This run uses the ASAP7 PDK with modified .lib files. The gates' delay, capacitance and power values were changed, so the results differ from those of the original ASAP7. The other PDK files (.lef, .gds, wire RC) are unchanged.

--- src/rtl/rsa_modexp_arbiter.sv ---
// rsa_modexp_arbiter
// Shares one modular-exponentiation engine between two requesting channels.
// A round-robin choice is made when both channels request in the same idle
// cycle. The granted channel's operands are latched and either handed to the
// engine or short-circuited for the trivial cases exp == 0 and mod < 2. If the
// engine hangs, a WAIT-state watchdog aborts the job.
//
// Ports
//   clk, rst                 clock, asynchronous active-high reset
//   req0/1                   level requests, held until the matching done
//   base0/1, exp0/1, mod0/1  per-channel operands (W bits)
//   gnt0/1                   channel currently owns the engine
//   done0/1, err0/1          one-cycle completion pulse and its error flag
//   result0/1                per-channel result, held until the next done
//   eng_start                one-cycle engine start pulse
//   eng_base/exp/mod         latched operands presented to the engine
//   eng_finished, eng_result engine completion level and remainder
module rsa_modexp_arbiter #(
   parameter int TIMEOUT = 70000,
   parameter int W       = 16
) (
   input  logic         clk,
   input  logic         rst,
   input  logic         req0,
   input  logic         req1,
   input  logic [W-1:0] base0,
   input  logic [W-1:0] exp0,
   input  logic [W-1:0] mod0,
   input  logic [W-1:0] base1,
   input  logic [W-1:0] exp1,
   input  logic [W-1:0] mod1,
   output logic         gnt0,
   output logic         gnt1,
   output logic         done0,
   output logic         done1,
   output logic         err0,
   output logic         err1,
   output logic [W-1:0] result0,
   output logic [W-1:0] result1,
   output logic         eng_start,
   output logic [W-1:0] eng_base,
   output logic [W-1:0] eng_exp,
   output logic [W-1:0] eng_mod,
   input  logic         eng_finished,
   input  logic [W-1:0] eng_result
);

   localparam int            CW       = $clog2(TIMEOUT + 1);
   localparam logic [CW-1:0] CNT_LAST = CW'(TIMEOUT - 1);
   localparam logic [CW-1:0] CNT_ONE  = CW'(1);
   localparam logic [W-1:0]  W_ZERO   = {W{1'b0}};
   localparam logic [W-1:0]  W_ONE    = {{(W-1){1'b0}}, 1'b1};

   typedef enum logic [2:0] {
      S_IDLE   = 3'd0,
      S_LAUNCH = 3'd1,
      S_WAIT   = 3'd2,
      S_SETTLE = 3'd3,
      S_DONE   = 3'd4
   } state_t;

   state_t        state_q, state_d;
   logic          rr_q, rr_d;       // channel that wins a simultaneous request
   logic          sel_q, sel_d;     // channel owning the current job
   logic [CW-1:0] cnt_q, cnt_d;     // WAIT cycles elapsed
   logic          gnt0_q, gnt0_d, gnt1_q, gnt1_d;
   logic          done0_q, done0_d, done1_q, done1_d;
   logic          err0_q, err0_d, err1_q, err1_d;
   logic [W-1:0]  result0_q, result0_d, result1_q, result1_d;
   logic          eng_start_q, eng_start_d;
   logic [W-1:0]  eng_base_q, eng_base_d, eng_exp_q, eng_exp_d, eng_mod_q, eng_mod_d;

   logic          pick_s;
   logic [W-1:0]  op_base_s, op_exp_s, op_mod_s;
   logic          fin_s, fin_err_s, fin_wr_s;
   logic [W-1:0]  fin_val_s;

   // Arbitration choice and operand mux for the channel that would be granted.
   always_comb begin
      pick_s = 1'b0;
      if (req0 && req1) begin
         pick_s = rr_q;
      end else if (req1) begin
         pick_s = 1'b1;
      end else begin
         pick_s = 1'b0;
      end
      if (pick_s) begin
         op_base_s = base1;
         op_exp_s  = exp1;
         op_mod_s  = mod1;
      end else begin
         op_base_s = base0;
         op_exp_s  = exp0;
         op_mod_s  = mod0;
      end
   end

   // Next-state and next-output logic of the job FSM.
   always_comb begin
      state_d     = state_q;
      rr_d        = rr_q;
      sel_d       = sel_q;
      cnt_d       = cnt_q;
      gnt0_d      = gnt0_q;
      gnt1_d      = gnt1_q;
      done0_d     = 1'b0;
      done1_d     = 1'b0;
      err0_d      = err0_q;
      err1_d      = err1_q;
      result0_d   = result0_q;
      result1_d   = result1_q;
      eng_start_d = 1'b0;
      eng_base_d  = eng_base_q;
      eng_exp_d   = eng_exp_q;
      eng_mod_d   = eng_mod_q;
      fin_s       = 1'b0;
      fin_err_s   = 1'b0;
      fin_wr_s    = 1'b0;
      fin_val_s   = W_ZERO;

      case (state_q)
         S_IDLE: begin
            if (req0 || req1) begin
               sel_d      = pick_s;
               gnt0_d     = ~pick_s;
               gnt1_d     = pick_s;
               eng_base_d = op_base_s;
               eng_exp_d  = op_exp_s;
               eng_mod_d  = op_mod_s;
               // The start pulse must already be high during LAUNCH, so it is
               // decided here from the same operands that are being latched.
               eng_start_d = (op_exp_s != W_ZERO) && (op_mod_s[W-1:1] != {(W-1){1'b0}});
               state_d    = S_LAUNCH;
            end else begin
               state_d = S_IDLE;
            end
         end
         S_LAUNCH: begin
            cnt_d = {CW{1'b0}};
            // mod < 2 wins over exp == 0: anything mod 1 is 0.
            if (eng_mod_q[W-1:1] == {(W-1){1'b0}}) begin
               fin_s     = 1'b1;
               fin_err_s = 1'b1;
               fin_wr_s  = 1'b1;
               fin_val_s = W_ZERO;
               state_d   = S_DONE;
            end else if (eng_exp_q == W_ZERO) begin
               fin_s     = 1'b1;
               fin_err_s = 1'b0;
               fin_wr_s  = 1'b1;
               fin_val_s = W_ONE;
               state_d   = S_DONE;
            end else begin
               state_d = S_WAIT;
            end
         end
         S_WAIT: begin
            if (eng_finished) begin
               state_d = S_SETTLE;
            end else if (cnt_q == CNT_LAST) begin
               fin_s     = 1'b1;
               fin_err_s = 1'b1;
               fin_wr_s  = 1'b0;
               state_d   = S_DONE;
            end else begin
               cnt_d = cnt_q + CNT_ONE;
            end
         end
         S_SETTLE: begin
            fin_s     = 1'b1;
            fin_err_s = 1'b0;
            fin_wr_s  = 1'b1;
            fin_val_s = eng_result;
            state_d   = S_DONE;
         end
         S_DONE: begin
            gnt0_d  = 1'b0;
            gnt1_d  = 1'b0;
            rr_d    = ~sel_q;
            state_d = S_IDLE;
         end
         default: begin
            gnt0_d  = 1'b0;
            gnt1_d  = 1'b0;
            state_d = S_IDLE;
         end
      endcase

      // Completion: done/err/result are loaded on the edge into DONE so they
      // are visible together while the FSM sits in DONE.
      if (fin_s) begin
         if (sel_q) begin
            done1_d = 1'b1;
            err1_d  = fin_err_s;
            if (fin_wr_s) begin
               result1_d = fin_val_s;
            end else begin
               result1_d = result1_q;
            end
         end else begin
            done0_d = 1'b1;
            err0_d  = fin_err_s;
            if (fin_wr_s) begin
               result0_d = fin_val_s;
            end else begin
               result0_d = result0_q;
            end
         end
      end else begin
         done0_d = 1'b0;
         done1_d = 1'b0;
      end
   end

   // State and output registers.
   always_ff @(posedge clk or posedge rst) begin
      if (rst) begin
         state_q     <= S_IDLE;
         rr_q        <= 1'b0;
         sel_q       <= 1'b0;
         cnt_q       <= {CW{1'b0}};
         gnt0_q      <= 1'b0;
         gnt1_q      <= 1'b0;
         done0_q     <= 1'b0;
         done1_q     <= 1'b0;
         err0_q      <= 1'b0;
         err1_q      <= 1'b0;
         result0_q   <= W_ZERO;
         result1_q   <= W_ZERO;
         eng_start_q <= 1'b0;
         eng_base_q  <= W_ZERO;
         eng_exp_q   <= W_ZERO;
         eng_mod_q   <= W_ZERO;
      end else begin
         state_q     <= state_d;
         rr_q        <= rr_d;
         sel_q       <= sel_d;
         cnt_q       <= cnt_d;
         gnt0_q      <= gnt0_d;
         gnt1_q      <= gnt1_d;
         done0_q     <= done0_d;
         done1_q     <= done1_d;
         err0_q      <= err0_d;
         err1_q      <= err1_d;
         result0_q   <= result0_d;
         result1_q   <= result1_d;
         eng_start_q <= eng_start_d;
         eng_base_q  <= eng_base_d;
         eng_exp_q   <= eng_exp_d;
         eng_mod_q   <= eng_mod_d;
      end
   end

   assign gnt0      = gnt0_q;
   assign gnt1      = gnt1_q;
   assign done0     = done0_q;
   assign done1     = done1_q;
   assign err0      = err0_q;
   assign err1      = err1_q;
   assign result0   = result0_q;
   assign result1   = result1_q;
   assign eng_start = eng_start_q;
   assign eng_base  = eng_base_q;
   assign eng_exp   = eng_exp_q;
   assign eng_mod   = eng_mod_q;

endmodule

--- config.mk ---
export PLATFORM = asap7
export DESIGN_NAME = rsa_modexp_arbiter
export DESIGN_NICKNAME = d
export VERILOG_FILES = /design/src/rtl/rsa_modexp_arbiter.sv
export SDC_FILE = /design/constraint.sdc
export NUM_CORES = 1
export LEC_CHECK = 0
export BC_NLDM_LIB_FILES = /design/modified/asap7sc7p5t_AO_RVT_FF_nldm_211120.lib /design/modified/asap7sc7p5t_INVBUF_RVT_FF_nldm_220122.lib /design/modified/asap7sc7p5t_OA_RVT_FF_nldm_211120.lib /design/modified/asap7sc7p5t_SIMPLE_RVT_FF_nldm_211120.lib /design/modified/asap7sc7p5t_SEQ_RVT_FF_nldm_220123.lib
export BUFFER_PORTS_ARGS = -buffer_cell BUFx2_ASAP7_75t_R
export CORE_MARGIN = 3
export CORE_UTILIZATION = 40
export CORNER = BC
export DETAILED_ROUTE_END_ITERATION = 8
export PLACE_DENSITY = 0.65
export SLEW_MARGIN = 20
export SYNTH_ARGS = -nofsm -noshare
export SYNTH_HDL_FRONTEND = slang
export SYNTH_SLANG_ARGS = --single-unit
--- constraint.sdc ---
# times in ps, capacitances in fF
create_clock -name clk -period 835 [get_ports clk]
set_input_delay 41.75 -clock clk [delete_from_list [all_inputs] [get_ports clk]]
set_output_delay 41.75 -clock clk [all_outputs]
set_load 10 [all_outputs]
--- asap7_excerpts/config.mk ---
# From asap7/config.mk (excerpt)
# A value set with ?= is a default, which the design's own settings replace.
export DONT_USE_CELLS          = *x1p*_ASAP7* *xp*_ASAP7*
export DONT_USE_CELLS          += SDF* ICG*
export IO_PLACER_H             ?= M4
export IO_PLACER_V             ?= M5
export MIN_ROUTING_LAYER       ?= M2
export MIN_CLK_ROUTING_LAYER   ?= M4
export MAX_ROUTING_LAYER       ?= M7
--- asap7_excerpts/tech.lef ---
# From asap7/lef/asap7_tech_1x_201209.lef (excerpt)
LAYER M2
  TYPE ROUTING ;
  DIRECTION HORIZONTAL ;
  WIDTH 0.018 ;
  PITCH 0.045 0.036 ;
END M2
LAYER M3
  TYPE ROUTING ;
  DIRECTION VERTICAL ;
  PITCH 0.036 ;
  WIDTH 0.018 ;
END M3
LAYER M4
  TYPE ROUTING ;
  DIRECTION HORIZONTAL ;
  PITCH 0.048 ;
  WIDTH 0.024 ;
END M4
LAYER M5
  TYPE ROUTING ;
  DIRECTION VERTICAL ;
  PITCH 0.048 ;
  WIDTH 0.024 ;
END M5
LAYER M6
  TYPE ROUTING ;
  DIRECTION HORIZONTAL ;
  PITCH 0.064 ;
  WIDTH 0.032 ;
END M6
LAYER M7
  TYPE ROUTING ;
  DIRECTION VERTICAL ;
  PITCH 0.064 ;
  WIDTH 0.032 ;
  TYPE ROUTING ;
  DIRECTION VERTICAL ;
END M7
# From asap7/lef/asap7sc7p5t_28_R_1x_220121a.lef (excerpt)
SITE asap7sc7p5t
  CLASS CORE ;
  SIZE 0.054 BY 0.270 ;
END asap7sc7p5t
--- asap7_excerpts/setRC.tcl ---
# From asap7/setRC.tcl (excerpt)
# Resistance in kohm and capacitance in fF, per um of wire. Final timing uses extracted values instead.
set_layer_rc -layer M2 -resistance 4.62311E-02 -capacitance 1.84542E-01
set_layer_rc -layer M3 -resistance 3.63251E-02 -capacitance 1.53955E-01
set_layer_rc -layer M4 -resistance 2.03083E-02 -capacitance 1.89434E-01
set_layer_rc -layer M5 -resistance 1.93005E-02 -capacitance 1.71593E-01
set_layer_rc -layer M6 -resistance 1.18619E-02 -capacitance 1.76146E-01
set_layer_rc -layer M7 -resistance 1.25311E-02 -capacitance 1.47030E-01
set_wire_rc -signal -resistance 3.23151E-02 -capacitance 1.73323E-01
set_wire_rc -clock -resistance 5.13971E-02 -capacitance 1.44549E-01
--- asap7_excerpts/modified/cells.lib ---
/* modified .lib: these are not the original PDK's values */
/* An excerpt, not the whole library; the values are the modified ones that the flow read. It holds,
   for a selection of cell families, the type with the most total area after synthesis of run 1.
   Some cells of the worst setup path after layout of run 1 are included. Delay tables are given for
   some arcs of that path, cut to the rows and columns near its slews and loads. Further tables are
   examples, with their first few index points only. Units and nominal conditions, the same in each
   file, are given once. Everything else is left out. */
/* /design/modified/asap7sc7p5t_AO_RVT_FF_nldm_211120.lib (modified) */
library (asap7sc7p5t_AO_RVT_FF_nldm_211120) {
  delay_model : table_lookup;
  capacitive_load_unit (1,ff);
  leakage_power_unit : "1pW";
  time_unit : "1ps";
  voltage_unit : "1V";
  nom_voltage : 0.77;
  lu_table_template (delay_template_7x7_x1) {
    variable_1 : input_net_transition;
    variable_2 : total_output_net_capacitance;
  }
  power_lut_template (power_template_7x7_x1) {
    variable_1 : input_transition_time;
    variable_2 : total_output_net_capacitance;
  }
  cell (AOI211x1_ASAP7_75t_R) {
    area : 0.17496;
    pin (Y) {
      direction : output;
      function : "(!A1 * !B * !C) + (!A2 * !B * !C)";
      max_capacitance : 46.08;
      timing () {
        related_pin : "A1";
        timing_sense : negative_unate;
        timing_type : combinational;
        cell_rise (delay_template_7x7_x1) {
          index_1 ("40, 80");
          index_2 ("5.76, 11.52, 23.04");
          values ( \
            "52.6957, 85.2835, 150.378", \
            "61.188, 95.2903, 160.403" \
          );
        }
      }
    }
    pin (A1) {
      direction : input;
      capacitance : 0.979874;
    }
    pin (A2) {
      direction : input;
      capacitance : 1.06679;
    }
    pin (B) {
      direction : input;
      capacitance : 1.04333;
    }
    pin (C) {
      direction : input;
      capacitance : 1.13386;
    }
  }
  cell (AOI21x1_ASAP7_75t_R) {
    area : 0.11664;
    leakage_power () {
      value : 95.3353;
    }
    pin (Y) {
      direction : output;
      function : "(!A1 * !B) + (!A2 * !B)";
      max_capacitance : 23.04;
      internal_power () {
        related_pin : "B";
        when : "(!A1 * !A2)";
        rise_power (power_template_7x7_x1) {
          index_1 ("5, 10, 20");
          index_2 ("0.36, 0.72");
          values ( \
            "0.35728, 0.36254", \
            "0.351267, 0.354186", \
            "0.355937, 0.356981" \
          );
        }
      }
    }
    pin (A1) {
      direction : input;
      capacitance : 1.32658;
    }
    pin (A2) {
      direction : input;
      capacitance : 1.16605;
    }
    pin (B) {
      direction : input;
      capacitance : 1.32853;
    }
  }
}
/* /design/modified/asap7sc7p5t_INVBUF_RVT_FF_nldm_220122.lib (modified) */
library (asap7sc7p5t_INVBUF_RVT_FF_nldm_211120) {
  lu_table_template (delay_template_7x7_x1) {
    variable_1 : input_net_transition;
    variable_2 : total_output_net_capacitance;
  }
  power_lut_template (power_template_7x7_x1) {
    variable_1 : input_transition_time;
    variable_2 : total_output_net_capacitance;
  }
  cell (BUFx2_ASAP7_75t_R) {
    area : 0.0729;
    leakage_power () {
      value : 123.51;
    }
    pin (Y) {
      direction : output;
      function : "A";
      max_capacitance : 92.16;
      timing () {
        related_pin : "A";
        timing_sense : positive_unate;
        timing_type : combinational;
        cell_rise (delay_template_7x7_x1) {
          index_1 ("5, 10");
          index_2 ("1.44, 2.88");
          values ( \
            "16.8112, 19.841", \
            "18.8313, 21.8533" \
          );
        }
      }
    }
    pin (A) {
      direction : input;
      capacitance : 0.565501;
    }
  }
  cell (INVx1_ASAP7_75t_R) {
    area : 0.04374;
    leakage_power () {
      value : 35.8778;
    }
    pin (Y) {
      direction : output;
      function : "!A";
      max_capacitance : 46.08;
      timing () {
        related_pin : "A";
        timing_sense : negative_unate;
        timing_type : combinational;
        cell_fall (delay_template_7x7_x1) {
          index_1 ("80, 160");
          index_2 ("1.44, 2.88");
          values ( \
            "19.6647, 28.585", \
            "24.5198, 36.4889" \
          );
        }
      }
      internal_power () {
        related_pin : "A";
        rise_power (power_template_7x7_x1) {
          index_1 ("5, 10, 20");
          index_2 ("0.72, 1.44, 2.88");
          values ( \
            "0.274761, 0.282978, 0.289721", \
            "0.264547, 0.269493, 0.274498", \
            "0.268115, 0.270047, 0.27166" \
          );
        }
      }
    }
    pin (A) {
      direction : input;
      capacitance : 0.765762;
    }
  }
}
/* /design/modified/asap7sc7p5t_OA_RVT_FF_nldm_211120.lib (modified) */
library (asap7sc7p5t_OA_RVT_FF_nldm_211120) {
  lu_table_template (delay_template_7x7_x1) {
    variable_1 : input_net_transition;
    variable_2 : total_output_net_capacitance;
  }
  cell (OA211x2_ASAP7_75t_R) {
    area : 0.11664;
    leakage_power () {
      value : 186.779;
    }
    pin (Y) {
      direction : output;
      function : "(A1 * B * C) + (A2 * B * C)";
      max_capacitance : 92.16;
      timing () {
        related_pin : "A1";
        timing_sense : positive_unate;
        timing_type : combinational;
        cell_rise (delay_template_7x7_x1) {
          index_1 ("5, 10");
          index_2 ("1.44, 2.88, 5.76");
          values ( \
            "30.5872, 35.1447, 42.672", \
            "32.8303, 37.2366, 44.8001" \
          );
        }
      }
    }
    pin (A1) {
      direction : input;
      capacitance : 0.649399;
    }
    pin (A2) {
      direction : input;
      capacitance : 0.684503;
    }
    pin (B) {
      direction : input;
      capacitance : 0.52442;
    }
    pin (C) {
      direction : input;
      capacitance : 0.536713;
    }
  }
}
/* /design/modified/asap7sc7p5t_SIMPLE_RVT_FF_nldm_211120.lib (modified) */
library (asap7sc7p5t_SIMPLE_RVT_FF_nldm_250407) {
  lu_table_template (delay_template_7x7) {
    variable_1 : input_net_transition;
    variable_2 : total_output_net_capacitance;
  }
  cell (AND3x1_ASAP7_75t_R) {
    area : 0.08748;
    cell_leakage_power : 110.91;
    leakage_power () {
      value : 110.91;
    }
    pin (Y) {
      direction : output;
      function : "(A * B * C)";
      max_capacitance : 46.08;
    }
    pin (A) {
      direction : input;
      capacitance : 0.868918;
    }
    pin (B) {
      direction : input;
      capacitance : 0.814555;
    }
    pin (C) {
      direction : input;
      capacitance : 0.858405;
    }
  }
  cell (AND4x1_ASAP7_75t_R) {
    area : 0.10206;
    pin (Y) {
      direction : output;
      function : "(A * B * C * D)";
      max_capacitance : 46.08;
      timing () {
        related_pin : "C";
        timing_sense : positive_unate;
        timing_type : combinational;
        cell_rise (delay_template_7x7) {
          index_1 ("80, 160");
          index_2 ("0.72, 1.44, 2.88");
          values ( \
            "48.0318, 53.0457, 61.3171", \
            "56.7249, 61.9933, 70.5337" \
          );
        }
      }
    }
    pin (A) {
      direction : input;
      capacitance : 0.874595;
    }
    pin (B) {
      direction : input;
      capacitance : 0.816432;
    }
    pin (C) {
      direction : input;
      capacitance : 0.814108;
    }
    pin (D) {
      direction : input;
      capacitance : 0.837974;
    }
  }
  cell (NAND2x1_ASAP7_75t_R) {
    area : 0.08748;
    cell_leakage_power : 94.9296;
    leakage_power () {
      value : 94.9296;
    }
    pin (Y) {
      direction : output;
      function : "(!A) + (!B)";
      max_capacitance : 46.08;
      timing () {
        related_pin : "A";
        timing_sense : negative_unate;
        timing_type : combinational;
        cell_rise (delay_template_7x7) {
          index_1 ("5, 10");
          index_2 ("0.72, 1.44, 2.88");
          values ( \
            "8.06514, 10.1475, 14.1953", \
            "9.76974, 11.8645, 15.9399" \
          );
        }
      }
    }
    pin (A) {
      direction : input;
      capacitance : 1.1653;
    }
    pin (B) {
      direction : input;
      capacitance : 1.16699;
    }
  }
  cell (NOR2x1_ASAP7_75t_R) {
    area : 0.08748;
    cell_leakage_power : 47.7078;
    leakage_power () {
      value : 47.7078;
    }
    pin (Y) {
      direction : output;
      function : "(!A * !B)";
      max_capacitance : 46.08;
      timing () {
        related_pin : "A";
        timing_sense : negative_unate;
        timing_type : combinational;
        cell_rise (delay_template_7x7) {
          index_1 ("5, 10, 20");
          index_2 ("0.72, 1.44, 2.88");
          values ( \
            "7.2763, 9.30214, 13.2644", \
            "8.58328, 10.6738, 14.6559", \
            "10.2671, 12.7595, 17.1843" \
          );
        }
      }
    }
    pin (A) {
      direction : input;
      capacitance : 1.30733;
    }
    pin (B) {
      direction : input;
      capacitance : 1.32503;
    }
  }
  cell (OR3x2_ASAP7_75t_R) {
    area : 0.10206;
    pin (Y) {
      direction : output;
      function : "(A) + (B) + (C)";
      max_capacitance : 92.16;
      timing () {
        related_pin : "A";
        timing_sense : positive_unate;
        timing_type : combinational;
        cell_fall (delay_template_7x7) {
          index_1 ("20, 40, 80, 160");
          index_2 ("5.76, 11.52, 23.04, 46.08");
          values ( \
            "58.5375, 72.0078, 96.1469, 142.185", \
            "67.9704, 81.4467, 105.587, 151.634", \
            "81.8963, 95.694, 120.202, 166.373", \
            "102.728, 116.588, 141.055, 187.61" \
          );
        }
      }
    }
    pin (A) {
      direction : input;
      capacitance : 0.615297;
    }
    pin (B) {
      direction : input;
      capacitance : 0.576346;
    }
    pin (C) {
      direction : input;
      capacitance : 0.604804;
    }
  }
  cell (OR5x1_ASAP7_75t_R) {
    area : 0.11664;
    cell_leakage_power : 97.4079;
    leakage_power () {
      value : 97.4079;
    }
    pin (Y) {
      direction : output;
      function : "(A) + (B) + (C) + (D) + (E)";
      max_capacitance : 46.08;
    }
    pin (A) {
      direction : input;
      capacitance : 0.5333;
    }
    pin (B) {
      direction : input;
      capacitance : 0.491129;
    }
    pin (C) {
      direction : input;
      capacitance : 0.489246;
    }
    pin (D) {
      direction : input;
      capacitance : 0.489627;
    }
    pin (E) {
      direction : input;
      capacitance : 0.52795;
    }
  }
  cell (TIEHIx1_ASAP7_75t_R) {
    area : 0.04374;
    cell_leakage_power : 1.35781;
    leakage_power () {
      value : 1.35781;
    }
    pin (H) {
      direction : output;
      function : "1";
    }
  }
  cell (XNOR2x2_ASAP7_75t_R) {
    area : 0.16038;
    cell_leakage_power : 279.401;
    leakage_power () {
      value : 279.401;
    }
    pin (Y) {
      direction : output;
      function : "(A * B) + (!A * !B)";
      max_capacitance : 92.16;
      timing () {
        related_pin : "B";
        timing_sense : non_unate;
        timing_type : combinational;
        cell_rise (delay_template_7x7) {
          index_1 ("20, 40, 80");
          index_2 ("1.44, 2.88");
          values ( \
            "31.4532, 34.3746", \
            "36.0994, 39.0238", \
            "42.8089, 45.7484" \
          );
        }
      }
    }
    pin (A) {
      direction : input;
      capacitance : 1.36362;
    }
    pin (B) {
      direction : input;
      capacitance : 1.27807;
    }
  }
}
/* /design/modified/asap7sc7p5t_SEQ_RVT_FF_nldm_220123.lib (modified) */
library (asap7sc7p5t_SEQ_RVT_FF_nldm_220123) {
  lu_table_template (delay_template_7x7) {
    variable_1 : input_net_transition;
    variable_2 : total_output_net_capacitance;
  }
  power_lut_template (passive_power_template_7x1) {
    variable_1 : input_transition_time;
  }
  cell (DFFASRHQNx1_ASAP7_75t_R) {
    area : 0.37908;
    leakage_power () {
      value : 255.499;
    }
    pin (QN) {
      direction : output;
      function : "IQN";
      max_capacitance : 46.08;
      timing () {
        related_pin : "CLK";
        timing_sense : non_unate;
        timing_type : rising_edge;
        cell_rise (delay_template_7x7) {
          index_1 ("10, 20, 40");
          index_2 ("11.52, 23.04");
          values ( \
            "110.274, 156.043", \
            "114.304, 160.074", \
            "120.146, 165.944" \
          );
        }
      }
    }
    pin (CLK) {
      direction : input;
      capacitance : 0.573593;
      internal_power () {
        when : "(!D * !RESETN * !SETN * !QN)";
        rise_power (passive_power_template_7x1) {
          index_1 ("5, 10");
          values ( \
            "0.645585, 0.636244" \
          );
        }
      }
    }
    pin (D) {
      direction : input;
      capacitance : 0.710709;
    }
    pin (RESETN) {
      direction : input;
      capacitance : 0.915316;
    }
    pin (SETN) {
      direction : input;
      capacitance : 1.32748;
    }
    ff (IQN,IQNN) {
      clear : "!SETN";
      clocked_on : "CLK";
      next_state : "!D";
      preset : "!RESETN";
    }
  }
}
The following results are with the modified .lib, not the original.
# Use of the excerpt's cells after synthesis of run 1

Cells by type:

| library cell                  | number | total area (µm²) |
|---|---|---|
| DFFASRHQNx1                   | 109    | 41.320 |
| INVx1                         | 157    | 6.867 |
| AOI21x1                       | 52     | 6.065 |
| OA211x2                       | 51     | 5.949 |
| NAND2x1                       | 61     | 5.336 |
| AND3x1                        | 43     | 3.762 |
| BUFx2                         | 29     | 2.114 |
| OR5x1                         | 11     | 1.283 |
| XNOR2x2                       | 6      | 0.962 |
| AOI211x1                      | 5      | 0.875 |
| AND4x1                        | 7      | 0.714 |
| NOR2x1                        | 5      | 0.437 |
| OR3x2                         | 2      | 0.204 |
| TIEHIx1                       | 1      | 0.044 |
| types not in the excerpt (18) | 105    | 10.789 |
| all cells                     | 644    | 86.722 |

# Cell delays on the worst setup path of the routed design of run 1

With extracted wires. A load is pins plus wire; the timer also models wire resistance, so a delay can differ from the table's value at that load.

Kind: reg-to-reg
Launch clock arrival: 66.9 ps

Arc by arc:

| library cell | pins      | edges        | input wire delay (ps) | slew at the input (ps) | fanout | output load (fF) | cell delay (ps) |
|---|---|---|---|---|---|---|---|
| DFFASRHQNx1  | CLK -> QN | rise -> rise | 0.0                   | 29.9                   | 12     | 13.24            | 123.4 |
| INVx1        | A -> Y    | rise -> fall | 1.3                   | 133.0                  | 3      | 2.77             | 32.9 |
| OR3x2        | A -> Y    | fall -> fall | 0.2                   | 45.7                   | 13     | 14.37            | 87.6 |
| AOI211x1     | A1 -> Y   | fall -> rise | 1.8                   | 77.6                   | 9      | 9.37             | 81.6 |
| AND4x1       | C -> Y    | rise -> rise | 0.5                   | 140.3                  | 1      | 1.35             | 59.1 |
| XNOR2x2      | B -> Y    | rise -> rise | 0.1                   | 26.5                   | 1      | 1.58             | 33.2 |
| AND2x4       | B -> Y    | rise -> rise | 0.1                   | 12.5                   | 1      | 0.75             | 23.6 |

Arrival: 512.5 ps
Required time: 884.5 ps
Slack: 372.0 ps

The following results are with the modified .lib, not the original.
==> results.json, run 1 <==
{
  "status": "finished, final reports clean",
  "hold_viol": 0,
  "grt.total_usage_pct": 6.59,
  "final.setup_skew_ps": 5.34,
  "cts.sinks": 109,
  "dieWidth_um": 20.7,
  "pin_count": 204,
  "routed-via-count": 6776,
  "setup_viol": 0,
  "rsz0062_at_grt": "no",
  "portBuffers": 203,
  "ys_seq_area_share_pct": 47.6,
  "wl_mm": 2.40,
  "viasPerCell": 6.41,
  "maxCapViolCount": 0,
  "syn_area_per_cell_sq_um": 0.135,
  "cts_resized": 0,
  "fp.dieH_um": 20.7,
  "period_needed_ps": 463,
  "cp_max_fo": 13,
  "synthCells": 644,
  "post_drt_wl_per_cell_um": 2.27,
  "crit_arrival_ps": 513,
  "yosysUniqueCellTypes": 32,
  "dp_hpwl_mm": 1.95,
  "grt_overflow": 0,
  "hold_path.class": "primary input to register",
  "yosysWarnings": 1,
  "diodes": 0,
  "cts.htree.levels": 3,
  "required_ps": 885,
  "ir_worst_vdd_mv": 3.45,
  "drive_gt1_share_pct": 35.8,
  "worstMarginPinSlew_ps": 230,
  "ys_ff_latch": 109,
  "cts_inserted_buffers": 9,
  "clkTransAtPathRegs_ps": 32,
  "slew_viol_final": 0,
  "core_area_sq_um": 210,
  "start_util_pct": 41.3,
  "powerDensity_nw_per_um2": 14700,
  "die_area_sq_um": 429,
  "clock_latency_ps": 69,
  "root_buffer": "BUFx4",
  "max_freq_ghz": 2.16,
  "drt_iter0_markers": 151,
  "end_kind": "register",
  "drtPass1Iterations": 4,
  "tritoncts": "done",
  "grt_pass1_vias": 6160,
  "cts_buffer_depth": 2,
  "p_leak_nw": 74.1,
  "path_class": "register to register",
  "tns_ps": 0,
  "postRouteAntennaNets": 0,
  "slew_headroom_pct": 28.2,
  "finalCritPeriodShare_pct": 55.5,
  "grt_max_degree": 60,
  "dp_cells": 1032,
  "drc": 0,
  "instances_no_fill": 1057,
  "syn2layout_area_growth_pct": 26.7,
  "nFillCells": 1219,
  "crit_path_start_kind": "register",
  "place_congestion": 0.527,
  "grt_pass1_wl_mm": 3.54,
  "p_total_w": 0.00161,
  "syn_area_sq_um": 86.7,
  "fp-row-count": 53,
  "final_nets": 1063
}
==> kinds of logic after synthesis <==
| family | count (synthesis) | synth area share, % |
|---|---|---|
| AND/OR/NAND/NOR | 172 | 18.6 |
| AO/OA/AOI/OAI | 166 | 21.6 |
| XOR/XNOR | 6 | 1.11 |
| buffers and inverters | 190 | 11.0 |
| other | 1 | 0.0504 |
| flip-flops | 109 | 47.6 |
==> per-stage QoR <==
| stage | area [sq um] | hold slack (ps) | setup WS, ps | utilization, % |
|---|---|---|---|---|
| after detailed placement | 107 | 60.9 | 379 | 51.0 |
| after global routing | 110 | 0.783 | 358 | 52.3 |
| after global placement | 107 | 60.5 | 384 | 51.0 |
| after floorplan | 91.4 | 47.2 | 457 | - |
| after CTS | 109 | 0.773 | 374 | 51.8 |
| final | 110 | 4.52 | 372 | 52.3 |
==> worst max-delay path, stage by stage, from the launching register on <==
cell	delay, ps
DFFASRHQNx1	123
INVx1	33
OR3x2	88
AOI211x1	82
AND4x1	59
XNOR2x2	33
AND2x4	24
==> layout make-up <==
cell class,count,area [sq um],area share [%]
multi-input cells,344,35.9,32.7
inverters,157,6.90,6.28
clock inverters,2,0.175,0.159
clock buffers,14,1.49,1.35
repair buffers,216,16.2,14.8
well taps,106,3.09,2.81
tie cells,109,4.77,4.34
flip-flops and latches,109,41.3,37.6
==> path summary, 6_finish.rpt <==
kind / startpoint / end / slack [ps] / cells past startpoint
setup / recovery: state_q[2]$_DFFE_PP0P_ / cnt_q[16]$_DFFE_PP0P_ / 372 / 6
hold / removal: eng_result[15] / result0[15]$_DFFE_PP0P_ / 5 / 3
setup reg to reg: state_q[2]$_DFFE_PP0P_ / cnt_q[16]$_DFFE_PP0P_ / 372 / 6
hold reg to reg: err1$_DFFE_PP0P_ / err1$_DFFE_PP0P_ / 60 / 1
max in group asynchronous: rst / state_q[0]$_DFFE_PP0P_ / 645 / 5
min in group asynchronous: rst / result1[15]$_DFFE_PP0P_ / 16 / 4
==> sequential cells by signal (all words and copies together), names as in the netlist, 3 cells and up <==
register  count
state_q       3
eng_base     16
result0      16
eng_mod      16
result1      16
cnt_q        17
eng_exp      16
==> cells in the final DEF (no fill, tap or decap), types with 7 or more instances in the layout <==
cell type and n:
AND2x2 10, AND4x1 7, AND3x1 43, BUFx4 10, AO21x1 23, NAND2x1 60, INVx1 156, TIEHIx1 109
BUFx2 210, OA211x2 51, DFFASRHQNx1 109, OR4x1 11, AOI21x1 52, AO21x2 19, OR5x1 11
==> Yosys cell counts <==
master,count,area (sq um)
OR4x1,11,1.12
AO221x1,2,0.292
AO21x1,24,2.10
OR5x1,11,1.28
AOI21x1,52,6.07
BUFx6f,4,0.583
AND4x1,7,0.714
AOI22x1,1,0.146
INVx1,157,6.87
AO32x1,1,0.117
AO21x2,18,1.84
OR4x2,1,0.117
AND2x2,10,0.875
OR3x2,2,0.204
TIEHIx1,1,0.0437
BUFx2,29,2.11
AND3x1,43,3.76
NAND2x1,61,5.34
DFFASRHQNx1,109,41.3
OA21x2,6,0.612
NOR2x1,5,0.437
OAI21x1,4,0.467
XNOR2x2,6,0.962
OR2x2,6,0.525
AOI211x1,5,0.875
NAND3x1,1,0.160
AND5x1,3,0.350
AND2x4,4,0.583
OA211x2,51,5.95
AO22x1,2,0.262
AND4x2,1,0.117
OR3x1,6,0.525
==> power breakdown <==
| group | internal (W) | total (W) | leakage (nW) | switching, W |
|---|---|---|---|---|
| Clock | 0.0000617 | 0.000132 | 1.72 | 0.0000699 |
| Combinational | 0.000329 | 0.000830 | 56.1 | 0.000501 |
| Sequential | 0.000580 | 0.000651 | 16.3 | 0.0000706 |
| Total | 0.000970 | 0.00161 | 74.1 | 0.000642 |
==> per-layer routing <==
metal	vias up	global-route usage (%)	wire length (um)	share of wire, %
M1	2604	-	-	-
M2	3639	12.6	813	34
M3	431	10.8	948	39
M5	0	3.07	163	6.8
M7	-	0	0	0
M6	0	0	0	0
M4	102	6.59	479	20
==> repair_timing <==
action                    in CTS  in global routing
hold buffers                   2                  5
setup buffers                  0                  0
hold endpoints to repair      52                  7
Note: power is estimated with default switching activity, not from simulation.
==> run 2, diff against run 1 <==
ABC_AREA = 1   (was unset)
PLACE_DENSITY = unset   (was 0.65)
clock period = 470 ps   (was 835 ps; I/O delays follow)
The following results are with the modified .lib, not the original.
==> results.json, run 2 <==
{
  "routed-via-count": 8107,
  "powerDensity_nw_per_um2": 23300,
  "hold_viol": 0,
  "drtPass1Iterations": 4,
  "synth_commonest_cells": "237 x NAND2x1, 163 x INVx1, 109 x DFFASRHQNx1",
  "cts.htree.levels": 3,
  "path_class": "register to register",
  "grt_overflow": 0,
  "diodes": 0,
  "start_util_pct": 41.0,
  "cp_max_fo": 31,
  "drc": 0,
  "cts_buffer_depth": 2,
  "tns_ps": 0,
  "ys_seq_area_share_pct": 40.3,
  "largest_reg_flops": 17,
  "postRouteAntennaNets": 0,
  "worstMarginPinSlew_ps": 201,
  "ys_ff_latch": 109,
  "place_congestion": 0.530,
  "end_kind": "register",
  "clock_latency_ps": 71,
  "p_leak_nw": 87.4,
  "drt_iter0_markers": 191,
  "synthCells": 841,
  "crit_arrival_ps": 429,
  "multi_input_area_sq_um": 49.8,
  "p_int_w": 0.00180,
  "instances_no_fill": 1401,
  "slew_headroom_pct": 37.2,
  "grt_pass1_vias": 7813,
  "hold_depth": 5,
  "viasPerCell": 5.79,
  "synth_top_area_cell": "DFFASRHQNx1",
  "post_drt_wl_per_cell_um": 1.96,
  "syn_area_sq_um": 103,
  "root_buffer": "BUFx4",
  "setup_viol": 0,
  "maxCapViolCount": 0,
  "combPwrFrac_pct": 56.5,
  "cts.sinks": 109,
  "required_ps": 541,
  "most-common-layout-cells": "351 x BUFx2, 237 x NAND2x1, 162 x INVx1",
  "async_flop_share_pct": 100,
  "switching_power_w": 0.00137,
  "synth_area_leaders": "DFFASRHQNx1 40%, NAND2x1 20%, NOR2x1 7.7%",
  "syn_area_per_cell_sq_um": 0.122,
  "ir_worst_vdd_mv": 8.28,
  "crit_path_start_kind": "register",
  "seq_area_sq_um": 41.3,
  "core_area_sq_um": 250,
  "finalCritPeriodShare_pct": 76.1,
  "nFillCells": 1504,
  "max_freq_ghz": 2.80,
  "p_sw_share_pct": 43.2,
  "fp-row-count": 58,
  "synthFlopType": "DFFASRHQNx1",
  "yosysWarnings": 1,
  "dp_cells": 1236,
  "p_total_w": 0.00316,
  "die_area_sq_um": 484,
  "final_nets": 1398,
  "p_clk_share_pct": 7.3,
  "yosysUniqueCellTypes": 30,
  "mostFrequentLayoutCell": "BUFx2",
  "syn2layout_area_growth_pct": 32.5,
  "tritoncts": "done",
  "regMostFlops": "cnt_q",
  "synth_top_area_share_pct": 40.3,
  "grt_pass1_wl_mm": 4.14,
  "cts_inserted_buffers": 9,
  "grt.total_usage_pct": 6.77,
  "pin_count": 204,
  "fp.dieH_um": 22.0,
  "ff2ff_path_depth": 8,
  "status": "finished, final reports clean",
  "clkTransAtPathRegs_ps": 33,
  "drive_gt1_share_pct": 32.0,
  "dieWidth_um": 22.0,
  "hold_path.class": "primary input to register",
  "wl_mm": 2.74,
  "portBuffers": 203,
  "period_needed_ps": 358,
  "grt_max_degree": 69,
  "dp_hpwl_mm": 2.17,
  "slew_viol_final": 0,
  "rsz0062_at_grt": "no",
  "pwr-share-seq_pct": 36.2,
  "final.setup_skew_ps": 6.62,
  "synth_most_common_cell": "NAND2x1"
}
-- run 2: power by group through the flow --
stage,logic [W],clock network (W),registers (W)
final,0.00179,0.000230,0.00114
after detailed placement,0.00171,0,0.00117
after global routing,0.00186,0.000244,0.00115
after CTS,0.00180,0.000235,0.00115
after global placement,0.00170,0,0.00117
after floorplan,0.00143,0,0.00116
-- run 2: cell families (layout without fill, tap and decap cells) --
kind of cell / count (synthesis) / after routing / synth area share, %
AOI/OAI and AO/OA: 113 / 113 / 10.6
buffers and inverters: 212 / 548 / 11.0
xor gates and xnor gates: 6 / 6 / 0.939
other: 1 / 109 / 0.0427
DFF: 109 / 109 / 40.3
and+or+nand+nor: 400 / 400 / 37.1
-- run 2: area by class of cell --
type                            count  share of cell area [%]
Multi-Input combinational cell    519                    36.7
Sequential cell                   109                    30.4
Timing Repair Buffer              360                    19.8
Inverter                          173                    5.75
Tie cell                          109                    3.51
Tap cell                          116                    2.49
Clock buffer                       10                   0.762
Clock inverter                      5                   0.537
-- run 2: per-layer routing --
metal | track usage [%] | wire [um] | vias to the layer above
M3 | 12.7 | 1230 | 417
M6 | 0 | 0 | 0
M5 | 2.63 | 152 | 0
M4 | 5.77 | 484 | 126
M1 | - | - | 3283
M7 | 0 | 0 | -
M2 | 12.3 | 878 | 4281
-- run 2: timing repair --
item,CTS,global route
hold endpoints to repair,148,28
setup buffers,0,0
gates resized for setup,0,0
hold buffers,142,6
-- run 2: critical path: stages, from the launching register on --
cell and delay, ps:
DFFASRHQNx1 83, NAND2x2 28, NAND2x2 20, INVx3 43, AND2x4 70, NAND2x1 22
OAI21x1 18, AO21x1 32, BUFx2 20
-- run 2: final timing paths --
path	from	endpoint	slack (ps)
worst max-delay path	rr_q$_DFFE_PP0P_	eng_base[4]$_DFFE_PP0P_	112
worst min-delay path	mod0[13]	eng_mod[13]$_DFFE_PP0P_	3
worst max register to register	rr_q$_DFFE_PP0P_	eng_base[4]$_DFFE_PP0P_	112
worst min register to register	cnt_q[4]$_DFFE_PP0P_	cnt_q[4]$_DFFE_PP0P_	67
max in group asynchronous	rst	result1[2]$_DFFE_PP0P_	356
min in group asynchronous	rst	eng_base[12]$_DFFE_PP0P_	5
-- run 2: stage by stage --
step	hold WS, ps	worst slack, ps	utilization (%)	cell area, sq um
global placement	45.6	131	49.0	123
floorplan	25.2	174	-	107
global route	0.0365	103	54.3	136
CTS	0.0283	118	53.8	135
finish	3.09	112	54.3	136
detailed placement	46.0	127	49.0	123
